===== src/rtl/lcd_fifo_reader.sv =====
// RGB-LCD timing generator and pixel FIFO consumer with SOF-based frame alignment.
// Optional colour-bar test pattern via `define LCD_TEST_PATTERN_EN (adds input test_pat).
module lcd_fifo_reader #(
  parameter int          H_ACTIVE = 800,
  parameter int          H_FP     = 40,
  parameter int          H_SYNC   = 128,
  parameter int          H_BP     = 88,
  parameter int          V_ACTIVE = 480,
  parameter int          V_FP     = 1,
  parameter int          V_SYNC   = 3,
  parameter int          V_BP     = 21,
  parameter logic        SYNC_POL = 1'b0,
  parameter logic [15:0] FILL_RGB = 16'h0000
) (
  input  logic        clk,
  input  logic        rst_n,
  input  logic [19:0] fifo_do,
  input  logic        fifo_empty,
`ifdef LCD_TEST_PATTERN_EN
  input  logic        test_pat,
`endif
  output logic        fifo_re,
  output logic        lcd_de,
  output logic        lcd_hsync,
  output logic        lcd_vsync,
  output logic [4:0]  lcd_r,
  output logic [5:0]  lcd_g,
  output logic [4:0]  lcd_b,
  output logic        in_sync,
  output logic [15:0] underflow_cnt,
  output logic [7:0]  resync_cnt
);

  localparam int H_TOTAL = H_ACTIVE + H_FP + H_SYNC + H_BP;
  localparam int V_TOTAL = V_ACTIVE + V_FP + V_SYNC + V_BP;
  localparam int HW = $clog2(H_TOTAL);
  localparam int VW = $clog2(V_TOTAL);

  localparam logic [HW-1:0] H_LAST   = HW'(H_TOTAL - 1);
  localparam logic [HW-1:0] H_ACT    = HW'(H_ACTIVE);
  localparam logic [HW-1:0] HS_START = HW'(H_ACTIVE + H_FP);
  localparam logic [HW-1:0] HS_END   = HW'(H_ACTIVE + H_FP + H_SYNC);
  localparam logic [VW-1:0] V_LAST   = VW'(V_TOTAL - 1);
  localparam logic [VW-1:0] V_ACT    = VW'(V_ACTIVE);
  localparam logic [VW-1:0] VS_START = VW'(V_ACTIVE + V_FP);
  localparam logic [VW-1:0] VS_END   = VW'(V_ACTIVE + V_FP + V_SYNC);

  // state        | meaning
  // S_RESYNC     | draining FIFO one pop at a time, hunting for a SOF word
  // S_WAIT_FRAME | SOF word parked in skid, waiting for counter (0,0)
  // S_RUN        | locked: one pop per active pixel, SOF checked at (0,0)
  typedef enum logic [1:0] {S_RESYNC, S_WAIT_FRAME, S_RUN} state_t;
  state_t state;

  logic [HW-1:0] h_cnt;
  logic [VW-1:0] v_cnt;
  logic          active0, hs0, vs0, origin0;

  logic          pop_pending;
  logic          act1, hs1, vs1, origin1, skid_src1;
  logic [15:0]   skid;
  logic          skid_valid;
  logic [15:0]   pix1;
  logic          sof1, leave_run, take_fifo;
  logic          tp;
  logic          unused_hi_bits;

  assign unused_hi_bits = ^fifo_do[19:17];

`ifdef LCD_TEST_PATTERN_EN
  localparam int BAR_W = (H_ACTIVE / 8 > 0) ? H_ACTIVE / 8 : 1;
  logic          tp1;
  logic [15:0]   pat0, pat1;
  logic [HW-1:0] bar_idx;

  assign tp      = test_pat;
  assign bar_idx = h_cnt / HW'(BAR_W);

  always_comb begin
    pat0 = 16'h0000;
    case (bar_idx)
      HW'(0): pat0 = 16'hFFFF;
      HW'(1): pat0 = 16'hFFE0;
      HW'(2): pat0 = 16'h07FF;
      HW'(3): pat0 = 16'h07E0;
      HW'(4): pat0 = 16'hF81F;
      HW'(5): pat0 = 16'hF800;
      HW'(6): pat0 = 16'h001F;
      default: pat0 = 16'h0000;
    endcase
  end
`else
  assign tp = 1'b0;
`endif

  assign active0 = (h_cnt < H_ACT) && (v_cnt < V_ACT);
  assign hs0     = (h_cnt >= HS_START) && (h_cnt < HS_END);
  assign vs0     = (v_cnt >= VS_START) && (v_cnt < VS_END);
  assign origin0 = (h_cnt == '0) && (v_cnt == '0);

  // A returned word that breaks lock also blocks the pop being issued in
  // the same cycle, so no word belonging to the new frame is lost.
  assign sof1      = fifo_do[16];
  assign leave_run = !tp && (state == S_RUN) && pop_pending && (origin1 ? !sof1 : sof1);
  assign take_fifo = (state == S_RUN) && pop_pending && !leave_run;

  always_comb begin
    fifo_re = 1'b0;
    if (rst_n && !tp) begin
      case (state)
        S_RESYNC: fifo_re = !fifo_empty && !pop_pending;
        S_RUN:    fifo_re = active0 && !fifo_empty && !leave_run;
        default:  fifo_re = 1'b0;
      endcase
    end
  end

  always_comb begin
    pix1 = FILL_RGB;
    if (skid_src1)
      pix1 = skid;
    else if (take_fifo)
      pix1 = fifo_do[15:0];
`ifdef LCD_TEST_PATTERN_EN
    if (tp1)
      pix1 = pat1;
`endif
  end

  always_ff @(posedge clk) begin
    if (!rst_n) begin
      h_cnt         <= '0;
      v_cnt         <= '0;
      state         <= S_RESYNC;
      in_sync       <= 1'b0;
      skid          <= '0;
      skid_valid    <= 1'b0;
      pop_pending   <= 1'b0;
      act1          <= 1'b0;
      hs1           <= 1'b0;
      vs1           <= 1'b0;
      origin1       <= 1'b0;
      skid_src1     <= 1'b0;
      lcd_de        <= 1'b0;
      lcd_hsync     <= ~SYNC_POL;
      lcd_vsync     <= ~SYNC_POL;
      lcd_r         <= '0;
      lcd_g         <= '0;
      lcd_b         <= '0;
      underflow_cnt <= '0;
      resync_cnt    <= '0;
`ifdef LCD_TEST_PATTERN_EN
      tp1           <= 1'b0;
      pat1          <= '0;
`endif
    end else begin
      if (h_cnt == H_LAST) begin
        h_cnt <= '0;
        v_cnt <= (v_cnt == V_LAST) ? '0 : v_cnt + 1'b1;
      end else begin
        h_cnt <= h_cnt + 1'b1;
      end

      pop_pending <= fifo_re;
      act1        <= active0;
      hs1         <= hs0;
      vs1         <= vs0;
      origin1     <= origin0;
      skid_src1   <= !tp && (state == S_WAIT_FRAME) && origin0 && skid_valid;
`ifdef LCD_TEST_PATTERN_EN
      tp1         <= tp;
      pat1        <= pat0;
`endif

      lcd_de    <= act1;
      lcd_hsync <= hs1 ? SYNC_POL : ~SYNC_POL;
      lcd_vsync <= vs1 ? SYNC_POL : ~SYNC_POL;
      if (act1) begin
        lcd_r <= pix1[15:11];
        lcd_g <= pix1[10:5];
        lcd_b <= pix1[4:0];
      end else begin
        lcd_r <= '0;
        lcd_g <= '0;
        lcd_b <= '0;
      end

      if (!tp && (state == S_RUN) && active0 && fifo_empty && (underflow_cnt != 16'hFFFF))
        underflow_cnt <= underflow_cnt + 1'b1;

      if (!tp) begin
        case (state)
          S_RESYNC: begin
            if (pop_pending && sof1) begin
              skid       <= fifo_do[15:0];
              skid_valid <= 1'b1;
              state      <= S_WAIT_FRAME;
            end
          end
          S_WAIT_FRAME: begin
            if (origin0) begin
              skid_valid <= 1'b0;
              state      <= S_RUN;
              in_sync    <= 1'b1;
            end
          end
          S_RUN: begin
            if (leave_run) begin
              in_sync <= 1'b0;
              if (resync_cnt != 8'hFF)
                resync_cnt <= resync_cnt + 1'b1;
              if (origin1) begin
                state <= S_RESYNC;
              end else begin
                skid       <= fifo_do[15:0];
                skid_valid <= 1'b1;
                state      <= S_WAIT_FRAME;
              end
            end
          end
          default: state <= S_RESYNC;
        endcase
      end
    end
  end

endmodule


===== config.mk =====
export PLATFORM = ihp-sg13g2
export DESIGN_NAME = lcd_fifo_reader
export DESIGN_NICKNAME = d
export VERILOG_FILES = /design/src/rtl/lcd_fifo_reader.sv
export SDC_FILE = /design/constraint.sdc
export NUM_CORES = 1
export LEC_CHECK = 0
export BUFFER_PORTS_ARGS = -buffer_cell sg13g2_buf_2
export CAP_MARGIN = 10
export CORE_ASPECT_RATIO = 1.4
export CORE_MARGIN = 35
export CORE_UTILIZATION = 24
export CTS_BUF_LIST = sg13g2_buf_8
export DETAILED_ROUTE_END_ITERATION = 6
export GPL_ROUTABILITY_DRIVEN = 0
export HOLD_SLACK_MARGIN = 0.08
export PLACE_DENSITY_LB_ADDON = 0.08
export SYNTH_ARGS = -nofsm -noshare
export SYNTH_HDL_FRONTEND = slang
export SYNTH_SLANG_ARGS = --single-unit
export TNS_END_PERCENT = 20

===== constraint.sdc =====
create_clock -name clk -period 2.6 [get_ports clk]
set_input_delay 0.13 -clock clk [delete_from_list [all_inputs] [get_ports clk]]
set_output_delay 0.13 -clock clk [all_outputs]
set_load 0.01 [all_outputs]

---- Word level (Yosys, flattened, before mapping) ----
Index checks and enable logic that the tools add are counted.
word-level totals
  bits in registers ....................... 89
  input port bits ......................... 23
  output and inout port bits .............. 45
  logic and storage cells ................. 99
cells by class
  $add $sub $neg .......................... 4
  order comparisons ....................... 6
  equal/unequal tests ..................... 10
  mux-type cells .......................... 25
  bitwise logic cells ..................... 1
  reductions and logical operators ........ 33
operators by type and width
  kind                   number
  $mux 16                5
  $pmux 16 s2            1
  $lt 11x10->1 const B   2
  $lt 9x9->1 const B     2
  $add 16x1->16 const B  1
  $logic_and 1x1->1      16
  $ne 16x16->1 const B   1
  $add 11x1->11 const B  1
  $eq 11x11->1 const B   1
  $ge 11x10->1 const B   1
  $logic_not 11->1       1
  $mux 1                 11
  $add 9x1->9 const B    1
  $eq 9x9->1 const B     1
  $ge 9x9->1 const B     1
  $logic_not 9->1        1
  $mux 9                 1
  $reduce_and 3->1       3
  $add 8x1->8 const B    1
  $ne 2x2->1 const B     4
  $ne 8x8->1 const B     1
  $mux 2                 3
  $pmux 2 s3             1
  $reduce_and 5->1       1
  12 further kinds       17

---- Depth between registers and ports, before layout ----
Gate-level depths: netlist of the first run.
  depth after elaboration ................. 7
  gate-level depth with buffers ........... 6
  depth with buffers taken out ............ 5

---- Least setup slack after synthesis of the first run ----
OpenSTA, ideal clock, no wires.
  path kind ............................... register to register
  from .................................... register h_cnt[5]
  to ...................................... register underflow_cnt[3]
  library setup time ...................... 0.122 ns
  arrival time ............................ 1.079 ns
  data required time ...................... 2.478 ns
  path slack .............................. 1.399 ns
  stages on the path, launching flop included .. 7
  buffers on the path ..................... 1
  period minus slack after synthesis ...... 1.201 ns
  path through ............................ dfrbpq_1 or3_1 a221oi_1 buf_4 nand2_2 nor4_2 mux2_1
between the ends
  longest elaborated chain between the ends .. 5
RTL lines
  item                             RTL line  RTL
  start, declared                  55        logic [HW-1:0] h_cnt;
  start signal, assigned           161       h_cnt <= h_cnt + 1'b1;
  $lt 11x10->1                     96        assign active0 = (h_cnt < H_ACT) && (v_cnt < V_ACT);
  $logic_and 1x1->1                96
  $logic_and 1x1->1 (3 in series)  188       if (!tp && (state == S_RUN) && active0 && fifo_empty && (underflow_cnt != 16'hFFFF))
  end signal, assigned             189       underflow_cnt <= underflow_cnt + 1'b1;
  end, declared                    30        output logic [15:0] underflow_cnt,
No other way between the ends.
A chain may end at the register's enable or synchronous reset.

---- Worst setup path after layout of the first run ----
  from .................................... register h_cnt[5]
  to ...................................... output port fifo_re
between the ends
  longest elaborated chain between the ends .. 6
RTL lines
  item                             RTL line  RTL
  $lt 11x10->1                     96
  $logic_and 1x1->1                96
  $logic_and 1x1->1 (2 in series)  112       S_RUN: fifo_re = active0 && !fifo_empty && !leave_run;
  $pmux 1 s2                       110       case (state)
  $mux 1                           109       if (rst_n && !tp) begin
  end, declared                    22        output logic fifo_re,
No other way between the ends.

==> results.md, run 1 <==
- Status: finished with violations
- Failing checks: max-fanout violations
- CTS tree: done
- Vias in the first global route: 3403
- Hold path depth: 3
- Sequential power share: 66.5%
- Final worst slack: 0.804 ns
- Synth warn: 1
- Total congestion overflow: 0
- First-pass GRT wire length: 23100 um
- Top post-synthesis cells by area: dfrbpq_1 (57%), nor2_1 (5.6%), nand2_1 (5.0%)
- Critical path launch point type: register
- Pre-CTS WS: 0.918 ns
- Crit-path max FO: 7
- Sw Ratio: 15.2%
- Fillcell total: 2121
- Hold Vio Cnt, Final: 0
- Inserted Diodes: 0
- Antenna violations before repair: 0
- Post-Syn Area: 7610 um^2
- Max Cap Viol: 0
- Top Ports: 68
- WP data arrival: 1.67 ns
- Setup tns final: 0 ns
- RSZ-0062 raised after global routing: false
- Initial drt markers: 108
- Core footprint: 31200 um^2
- H-Tree Depth: 4
- Setup Crit Path Kind: register to output port
- Clock share of power: 30.1%
- Worst-case reg-to-reg path depth: 6
- Seq/Total Area, Yosys: 57.3%
- Period Utilization, post-route: 69.1%
- Die H: 281 um
- P_leak: 1.38 uW
- Hold WC Path Type: input port to register
- CP endpoint kind: output port
- Prevailing post-synth register cell: dfrbpq_1
- Final wirelength: 15000 um
- Pin count of the biggest net entering global routing: 17
- Total track usage: 3.36%
- Synth cell types: 34
- Row count: 55
- FF+latch area: 4360 um^2
- Max-fanout violation count: 1
- Int Power: 2390 uW
- Nets: 644
- Inserted Clock Buffers: 17
- Reg clk slew, reported paths: 0.03 ns
- Syn_area_per_cell: 17.9 um^2
- Vias per inst: 5.25
- Clock Tree Root: buf_8
- Starting Density: 24.4%
- Pre-antenna DRT Iters: 4
- Area grow syn2layout: 25.7%
- Multi-input logic area: 3030 um^2
- WL/cell: 23.9 um
- Switching power total: 429 uW
- Top-area cell type share of the netlist area: 57.3%
- Power Density: 295 nW/um^2
- Peak Freq: 557 MHz
- Drt drc: 0
- Slew Viols, Final: 0
- Cells after synthesis: 426
- Die area: 61900 um^2
- Routed vias: 3289
- Peak VDD IR: 5.29 mV
- Synth area leader: dfrbpq_1
- Relative slew slack: 80.4%
- Setup Skew: 0.00323 ns
- #FFs+latches synth: 89
- Die Span X: 221 um
- Power, Total: 2820 uW
- CTS max path bufs: 2
- Final HPWL DP: 11900 um
- Worst-Margin Slew: 0.492 ns
- Share of layout cells above drive strength 1: 14.7%
- Final min period: 1.80 ns
- Crit path required time: 2.47 ns
- Setup Viol. Count Final: 0
- Number of routed nets with antenna violations: 0
- # Taps: 0
- Comb power frac: 3.3%
- Port bufs: 64
- Worst skew pair latency: 0.23 ns
- Num Clock Sinks: 89
## power groups by stage
| stage | combinational, uW | clock, uW | sequential, uW |
|---|---|---|---|
| after floorplan | 49.3 | 0 | 1890 |
| after global placement | 79.6 | 0 | 1900 |
| after detailed placement | 79.5 | 0 | 1900 |
| after CTS | 95.0 | 888 | 1880 |
| after global routing | 109 | 943 | 1880 |
| final | 94.4 | 851 | 1880 |
## cell usage in the layout (no fill, tap or decap), types with 3 or more instances in the layout
master	synthesis	layout
and3_1	7	7
nor3_2	3	3
and2_1	23	23
or3_1	5	5
nand3_1	14	14
buf_1	14	24
nor2b_1	4	4
inv_1	9	16
nor3_1	14	14
a21oi_1	31	31
and4_2	4	4
o21ai_1	9	9
dlygate4sd3_1	0	17
and4_1	7	7
xor2_1	12	12
nand3b_1	4	4
buf_2	0	64
buf_8	1	17
xnor2_1	12	12
nor4_1	5	5
tiehi	1	89
nand2b_1	4	4
nor2_1	59	59
mux2_1	7	7
nand4_1	10	10
nand2_1	52	52
dfrbpq_1	89	89
a22oi_1	16	16
## through the flow
stage	cell area [um^2]	utilization, %	std cells	hold slack [ns]
after global routing	9570	30.6	626	0.141
after floorplan	8250	-	514	0.226
after CTS	9550	30.6	625	0.0862
after global placement	8850	28.3	585	0.230
after detailed placement	8850	28.3	585	0.232
final	9570	30.6	626	0.139
## registers in the layout, summed over array words and instances, names as in the netlist
name	flops
skid	16
underflow_cnt	16
h_cnt	11
v_cnt	9
resync_cnt	8
lcd_g	6
lcd_b	5
lcd_r	5
state	2
act1	1
hs1	1
in_sync	1
lcd_de	1
lcd_hsync	1
lcd_vsync	1
origin1	1
pop_pending	1
skid_src1	1
skid_valid	1
vs1	1
## cells in the mapped netlist (2+ instances only)
cell type,count
inv_1,9
nand2_1,52
nor3_1,14
or3_1,5
and2_1,23
nand2b_1,4
xnor2_1,12
nor3_2,3
nand4_1,10
o21ai_1,9
buf_4,2
nor2b_1,4
a221oi_1,2
nor4_1,5
mux2_1,7
a21oi_1,31
dfrbpq_1,89
nand3_1,14
nand3b_1,4
and3_1,7
buf_1,14
xor2_1,12
and4_2,4
and4_1,7
nor2_1,59
a22oi_1,16
## worst max-delay path, stage by stage, from the launching register on
cell and delay, ns:
dfrbpq_1 0.23, or3_1 0.17, a221oi_1 0.42, buf_1 0.25, nand3_1 0.10, o21ai_1 0.06
and2_1 0.11, buf_2 0.09
## logic make-up (layout without fill, tap and decap cells)
family	count (synthesis)	count (layout)	share of synthesized area (%)
buffers and inverters	27	139	2.77
other	1	89	0.0954
xor gates and xnor gates	24	24	4.58
DFF	89	89	57.3
muxes	7	7	1.67
and+or+nand+nor	220	220	26.2
AOI/OAI and AO/OA	58	58	7.43
## worst paths after layout
check,startpoint,endpoint,slack [ns]
worst min-delay path,rst_n,skid_valid,0.14
worst max-delay path,h_cnt[5],fifo_re,0.80
worst min register to register,vs1,lcd_vsync,0.24
worst max register to register,h_cnt[5],underflow_cnt[14],0.97
## layer usage
layer   GRT usage [%]  vias to the layer above  wire length [um]
Metal5              0                        -                 0
Metal4              0                        0               156
Metal3           5.33                       18              6730
Metal2           8.45                     1419              8110
Metal1              -                     1852                 -
## timing repair
action / CTS / global route
gates resized for setup: 0 / 0
hold buffers: 16 / 1
setup buffers: 0 / 0
endpoints found under the hold margin: 31 / 1
## cell type report
| cell class | instances | area share [%] |
|---|---|---|
| Sequential cell | 89 | 45.6 |
| Multi-Input combinational cell | 309 | 31.7 |
| Timing Repair Buffer | 105 | 10.8 |
| Tie cell | 89 | 6.75 |
| Clock buffer | 17 | 4.19 |
| Inverter | 10 | 0.588 |
| Clock inverter | 7 | 0.398 |
(Power assumes the default switching activity.)
==> inputs of run 2 (changes only) <==
==> constraint.sdc (replaced) <==
create_clock -name clk -period 1.7 [get_ports clk]
set_input_delay 0.085 -clock clk [delete_from_list [all_inputs] [get_ports clk]]
set_output_delay 0.085 -clock clk [all_outputs]
set_load 0.01 [all_outputs]
==> run 2 against run 1 <==
Against the previous run: the run still ends with max-fanout violations unresolved; clock skew hardly changed; wire length is 2.6% higher; die area stayed put; critical path depth stayed put; global-route usage is 0.064 points higher; first-iteration DRC count is 9.3% higher; setup slack worse by 0.53 ns; non-clock buffer count is 4 higher; clock-buffer cell count stayed put; clock power is 54% higher; sequential cell count stayed put; sequential power is 53% higher.
==> results.md, run 2 (same netlist as run 1, synthesis figures left out) <==
- Hold_buf cts: 17 (was 16)
- Core footprint: 31200 um^2 (unchanged)
- Antenna violations before repair: 0 (unchanged)
- Area grow syn2layout: 26.1% (was 25.7%)
- Pre-antenna DRT Iters: 4 (unchanged)
- CTS tree: done (unchanged)
- Die Span X: 221 um (unchanged)
- Post-Layout Cell Count: 630 (was 626)
- CP endpoint kind: register (was output port)
- Metal2 WL: 8270 um (was 8110 um)
- Crit-path max FO: 8 (was 7)
- Fillcell total: 2135 (was 2121)
- Max-fanout violation count: 1 (unchanged)
- Relative slew slack: 83.0% (was 80.4%)
- Power Density: 451 nW/um^2 (was 295 nW/um^2)
- Row count: 55 (unchanged)
- Pre-CTS WS: 0.272 ns (was 0.918 ns)
- Crit path required time: 1.81 ns (was 2.47 ns)
- Routed wl Metal3: 6920 um (was 6730 um)
- Clock share of power: 30.2% (was 30.1%)
- Number of routed nets with antenna violations: 0 (unchanged)
- Max Cap Viol: 0 (unchanged)
- Starting Density: 24.4% (unchanged)
- H-Tree Depth: 4 (unchanged)
- Routed vias: 3314 (was 3289)
- Hold_ws: 0.150 ns (was 0.139 ns)
- Period Utilization, post-route: 83.8%
- Pin count of the biggest net entering global routing: 17 (unchanged)
- Hold WC Path Type: input port to register (unchanged)
- Worst-Margin Slew: 0.426 ns (was 0.492 ns)
- RSZ-0062 raised after global routing: false (unchanged)
- Setup Viol. Count Final: 0 (unchanged)
- Inserted Clock Buffers: 17 (unchanged)
- First-pass GRT wire length: 23300 um (was 23100 um)
- Routed Metal4 length: 202 um (was 156 um)
- Vias in the first global route: 3457 (was 3403)
- Failing checks: max-fanout violations (unchanged)
- Comb power frac: 3.4% (was 3.3%)
- Setup Crit Path Kind: register to register (was register to output port)
- Most frequent cells in the layout: dfrbpq_1 (89), tiehi (89), buf_2 (66) (was dfrbpq_1 (89), tiehi (89), buf_2 (64))
- Sw Ratio: 15.4% (was 15.2%)
- Total track usage: 3.43% (was 3.36%)
- Sequential power share: 66.4% (was 66.5%)
- Slew Viols, Final: 0 (unchanged)
- Critical path launch point type: register (unchanged)
- Initial drt markers: 118 (was 108)
- PostCTS Resize Cnt: 0 (unchanged)
- Final worst slack: 0.276 ns (was 0.804 ns)
- WL/cell: 24.4 um (was 23.9 um)
- Clock Tree Root: buf_8 (unchanged)
- Final min period: 1.42 ns
- Peak VDD IR: 5.57 mV (was 5.29 mV)
- Post-CTS Setup Bufs: 0 (unchanged)
- Port bufs: 64 (unchanged)
- Final HPWL DP: 12000 um (was 11900 um)
- Share of layout cells above drive strength 1: 14.9% (was 14.7%)
- Die H: 281 um (unchanged)
- Vias per inst: 5.26 (was 5.25)
- CTS max path bufs: 2 (unchanged)
- Switching power total: 665 uW (was 429 uW)
- Regs by FF count: skid: 16 flops, underflow_cnt: 16 flops, h_cnt: 11 flops (unchanged)
- Worst skew pair latency: 0.23 ns (about the same)
- Setup Skew: 0.00371 ns (was 0.00323 ns)
- WP data arrival: 1.54 ns (was 1.67 ns)
- Hold Vio Cnt, Final: 0 (unchanged)
- Die area: 61900 um^2 (unchanged)
- Top Ports: 68 (unchanged)
- Status: finished with violations (unchanged)
- Num Clock Sinks: 89 (unchanged)
- Drt drc: 0 (unchanged)
- DP Cell Count: 589 (was 585)
- Total congestion overflow: 0 (unchanged)
- Nets: 648 (was 644)
- Peak Freq: 702 MHz
- Setup tns final: 0 ns (unchanged)
- Inserted Diodes: 0 (unchanged)
- Core Util, Final: 30.7% (was 30.6%)
- Reg clk slew, reported paths: 0.03 ns (about the same)
- # Taps: 0 (unchanged)
- Final wirelength: 15400 um (was 15000 um)
- P_leak: 1.38 uW (about the same)
- Int Power: 3660 uW (was 2390 uW)
## run 2: cell count changes in the layout (fill, tap and decap cells not counted)
cell / before / now
buf_1: 24 / 26
buf_2: 64 / 66
## run 2: routing by layer
| metal | part of all wire, % | track usage [%] |
|---|---|---|
| Metal5 | 0 | 0 |
| Metal4 | 1.3 | 0 |
| Metal3 | 45 | 5.52 |
| Metal2 | 54 | 8.50 |
## run 2: worst paths after layout
check | startpoint | end | slack, ns | depth (start not counted)
setup / recovery | h_cnt[5] | underflow_cnt[14] | 0.28 | 7
hold / removal | rst_n | h_cnt[4] | 0.15 | 3
setup reg to reg | h_cnt[5] | underflow_cnt[14] | 0.28 | 7
hold reg to reg | vs1 | lcd_vsync | 0.24 | 1
## run 2: stage by stage
| step | area [um^2] | total power (uW) |
|---|---|---|
| floorplan | 8250 | 2970 |
| CTS | 9600 | 4390 |
| global placement | 8880 | 3020 |
| global route | 9600 | 4490 |
| finish | 9600 | 4330 |
| detailed placement | 8880 | 3020 |
## run 2: layout make-up
class,instances,area (um^2),share of cell area (%)
Sequential cell,89,4360,45.4
Multi-Input combinational cell,309,3030,31.6
Timing Repair Buffer,109,1070,11.1
Tie cell,89,646,6.73
Clock buffer,17,401,4.18
Inverter,10,56.2,0.586
Clock inverter,7,38.1,0.397
## run 2: power groups by stage
stage | logic [uW] | registers (uW) | clock network (uW)
floorplan | 75.3 | 2900 | 0
global placement | 122 | 2900 | 0
detailed placement | 123 | 2900 | 0
CTS | 148 | 2870 | 1370
global route | 168 | 2870 | 1450
finish | 146 | 2870 | 1310
## run 2: critical path, stage by stage (launching register included)
cell and delay (ns):
dfrbpq_1 0.23, or3_1 0.18, a221oi_1 0.14, buf_2 0.18, buf_1 0.14, and4_2 0.22
and4_1 0.18, nor3_2 0.03
==> inputs of run 3 (changes only) <==
--- a/config.mk
+++ b/config.mk
@@ -5,6 +5,7 @@
 export SDC_FILE = /design/constraint.sdc
 export NUM_CORES = 1
 export LEC_CHECK = 0
+export ABC_AREA = 1
 export BUFFER_PORTS_ARGS = -buffer_cell sg13g2_buf_2
 export CAP_MARGIN = 10
 export CORE_ASPECT_RATIO = 1.4
==> constraint.sdc (replaced) <==
create_clock -name clk -period 1.4 [get_ports clk]
set_input_delay 0.07 -clock clk [delete_from_list [all_inputs] [get_ports clk]]
set_output_delay 0.07 -clock clk [all_outputs]
set_load 0.01 [all_outputs]
==> run 3 against run 2 <==
Against the previous run: the run still ends with max-fanout violations unresolved; die area is 0.46% higher; synthesized area is 0.64% higher; core utilization is 1.8 points higher; total power is 39% higher; sequential power is 34% higher; register-to-register slack worse by 0.19 ns; largest power group unchanged; highest routed layer unchanged.
==> results.md, run 3 <==
- Prevailing post-synth register cell: dfrbpq_1 (unchanged)
- WP data arrival: 1.42 ns (was 1.54 ns)
- Top-area cell type share of the netlist area: 56.9% (was 57.3%)
- Critical Path Max Stage Delay: 0.19 ns (was 0.23 ns)
- Area grow syn2layout: 32.9% (was 26.1%)
- Clock Tree Root: buf_8 (unchanged)
- Nets: 762 (was 648)
- Vias per inst: 4.90 (was 5.26)
- Setup Viol. Count Final: 0 (unchanged)
- First-pass GRT wire length: 24800 um (was 23300 um)
- Relative slew slack: 91.0% (was 83.0%)
- Worst-Margin Slew: 0.225 ns (was 0.426 ns)
- Failing checks: max-fanout violations (unchanged)
- Max-fanout violation count: 1 (unchanged)
- Critical path launch point type: register (unchanged)
- WL/cell: 22.0 um (was 24.4 um)
- Hold Vio Cnt, Final: 0 (unchanged)
- Port bufs: 64 (unchanged)
- Setup Crit Path Kind: register to register (unchanged)
- Peak Freq: 761 MHz (was 702 MHz)
- Final wirelength: 16300 um (was 15400 um)
- Final HPWL DP: 13100 um (was 12000 um)
- Setup Skew: 0.00614 ns (was 0.00371 ns)
- Core footprint: 31300 um^2 (was 31200 um^2)
- Reg clk slew, reported paths: 0.03 ns (about the same)
- Antenna violations before repair: 0 (unchanged)
- Die Span X: 221 um (about the same)
- Power Density: 591 nW/um^2 (was 451 nW/um^2)
- Crit path required time: 1.50 ns (was 1.81 ns)
- Hold WC Path Type: input port to register (unchanged)
- Synth warn: 1 (unchanged)
- Cells after synthesis: 486 (was 426)
- Peak VDD IR: 5.91 mV (was 5.57 mV)
- Routed vias: 3645 (was 3314)
- Fillcell total: 2157 (was 2135)
- Synth area leader: dfrbpq_1 (unchanged)
- Row count: 55 (unchanged)
- P_leak: 1.35 uW (was 1.38 uW)
- Inserted Clock Buffers: 17 (unchanged)
- Pre-antenna DRT Iters: 4 (unchanged)
- Syn_area_per_cell: 15.8 um^2 (was 17.9 um^2)
- Design area: 10200 um^2 (was 9600 um^2)
- Period Utilization, post-route: 93.8% (was 83.8%)
- Most frequent cells in the layout: tiehi (89), dfrbpq_1 (87), buf_2 (73) (was dfrbpq_1 (89), tiehi (89), buf_2 (66))
- Max Cap Viol: 0 (unchanged)
- Drt drc: 0 (unchanged)
- #FFs+latches synth: 89 (unchanged)
- Slew Viols, Final: 0 (unchanged)
- Top post-synthesis cells by area: dfrbpq_1 (57%), nand2_1 (6.9%), a21oi_1 (6.3%) (was dfrbpq_1 (57%), nor2_1 (5.6%), nand2_1 (5.0%))
- Initial drt markers: 104 (was 118)
- Num Clock Sinks: 89 (unchanged)
- Starting Density: 24.4% (about the same)
- Die H: 281 um (about the same)
- Worst path slowest cell: dfrbpq_1 (unchanged)
- Worst skew pair latency: 0.23 ns (about the same)
- Core Util, Final: 32.5% (was 30.7%)
- Area after DPL: 9260 um^2 (was 8880 um^2)
- Seq/Total Area, Yosys: 56.9% (was 57.3%)
- Number of routed nets with antenna violations: 0 (unchanged)
- CP endpoint kind: register (unchanged)
- Regs by FF count: skid: 16 flops, underflow_cnt: 16 flops, h_cnt: 11 flops (unchanged)
- Critical path cell sequence: nand2_2 -> nor3_2 -> nand4_1 -> nor3_2 -> nand4_1 -> buf_2 -> nand2_2 -> buf_1 -> nand2_1 -> a21oi_1 (was or3_1 -> a221oi_1 -> buf_2 -> buf_1 -> and4_2 -> and4_1 -> nor3_2)
- Top Ports: 68 (unchanged)
- CTS max path bufs: 2 (unchanged)
- Synth cell types: 27 (was 34)
- CP top delay family: simple AND/OR/NAND/NOR gates (unchanged)
- RSZ-0062 raised after global routing: true (was false)
- Commonest non-fill, non-tap cell in the layout: tiehi
- Post-Syn Area: 7660 um^2 (was 7610 um^2)
- Hold_ws: 0.140 ns (was 0.150 ns)
- Total track usage: 3.56% (was 3.43%)
- Crit-path max FO: 4 (was 8)
- Share of layout cells above drive strength 1: 16.9% (was 14.9%)
- Pin count of the biggest net entering global routing: 17 (unchanged)
- Die area: 62200 um^2 (was 61900 um^2)
- Status: finished with violations (unchanged)
- # Taps: 0 (unchanged)
- Top cells by count, synth: dfrbpq_1 (89), nand2_1 (73), inv_1 (65), a21oi_1 (53), nor2_1 (42) (was dfrbpq_1 (89), nor2_1 (59), nand2_1 (52), a21oi_1 (31), and2_1 (23))
- Inserted Diodes: 0 (unchanged)
- Final min period: 1.31 ns (was 1.42 ns)
- Count leader, synth: dfrbpq_1 (unchanged)
- Total congestion overflow: 0 (unchanged)
- H-Tree Depth: 4 (unchanged)
- CP bufs+invs: 2 (unchanged)
- CTS tree: done (unchanged)
- Vias in the first global route: 3853 (was 3457)
==> run 3: cell types whose count changed after synthesis, sizes merged, moves of 15 or more <==
| cell | change |
|---|---|
| o21ai | +32 |
| a21oi | +22 |
| inv | +55 |
| nor2 | -15 |
| and2 | -20 |
| nand2 | +23 |
==> run 3: metrics by stage <==
stage	total power (uW)	cells	setup TNS, ns	setup slack (ns)
CTS	6090	732	0	0.0298
global route	6290	744	-0.321	-0.0465
finish	6020	744	0	0.0863
detailed placement	4450	691	0	0.0417
global placement	4430	691	0	0.0569
floorplan	4240	574	0	0.114
==> run 3: worst reg2reg max path: cells and delay by family, from the launching register on <==
family	cells	stage delay, ns
buffers and inverters	2	0.20
DFF	1	0.19
AOI/OAI and AO/OA	1	0.07
and+or+nand+nor	7	0.73
==> run 3: final cells by class <==
| cell class | instances | area, um^2 | area share (%) |
|---|---|---|---|
| multi-input combinational | 312 | 2840 | 27.9 |
| clock inverter | 7 | 38.1 | 0.374 |
| inverter | 65 | 356 | 3.49 |
| clock buffer | 17 | 401 | 3.94 |
| sequential | 89 | 4360 | 42.9 |
| timing repair buffer | 165 | 1540 | 15.1 |
| tie | 89 | 646 | 6.34 |
==> run 3: kinds of logic (layout without fill, tap and decap cells) <==
family | Yosys count | count (layout) | share of synthesized area (%)
XOR/XNOR | 8 | 8 | 1.52
flip-flops | 89 | 89 | 56.9
AO/OA/AOI/OAI | 100 | 100 | 12.1
other | 1 | 89 | 0.0947
AND/OR/NAND/NOR | 204 | 204 | 22.4
buffers and inverters | 84 | 254 | 6.99
==> run 3: path summary, 6_finish.rpt <==
kind	start	to	depth (start not counted)	slack, ns
setup / recovery	underflow_cnt[0]	underflow_cnt[7]	10	0.09
hold / removal	rst_n	lcd_b[4]	5	0.14
setup reg to reg	underflow_cnt[0]	underflow_cnt[7]	10	0.09
hold reg to reg	hs1	lcd_hsync	1	0.24
==> run 3: per-layer routing <==
metal	wire, um	GRT usage [%]
Metal3	6690	5.42
Metal4	31	0
Metal5	0	0
Metal2	9630	9.16
==> run 3: power by group <==
part	internal, uW	switching (uW)	total, uW
combinational	239	354	593
sequential	3780	79.7	3860
clock	899	665	1570
==> run 3: timing repair <==
item                                   CTS  global route
resized for setup                        0            26
setup endpoints to repair                0            49
hold buffers                            17             0
setup buffers                            0            12
endpoints found under the hold margin   33             0
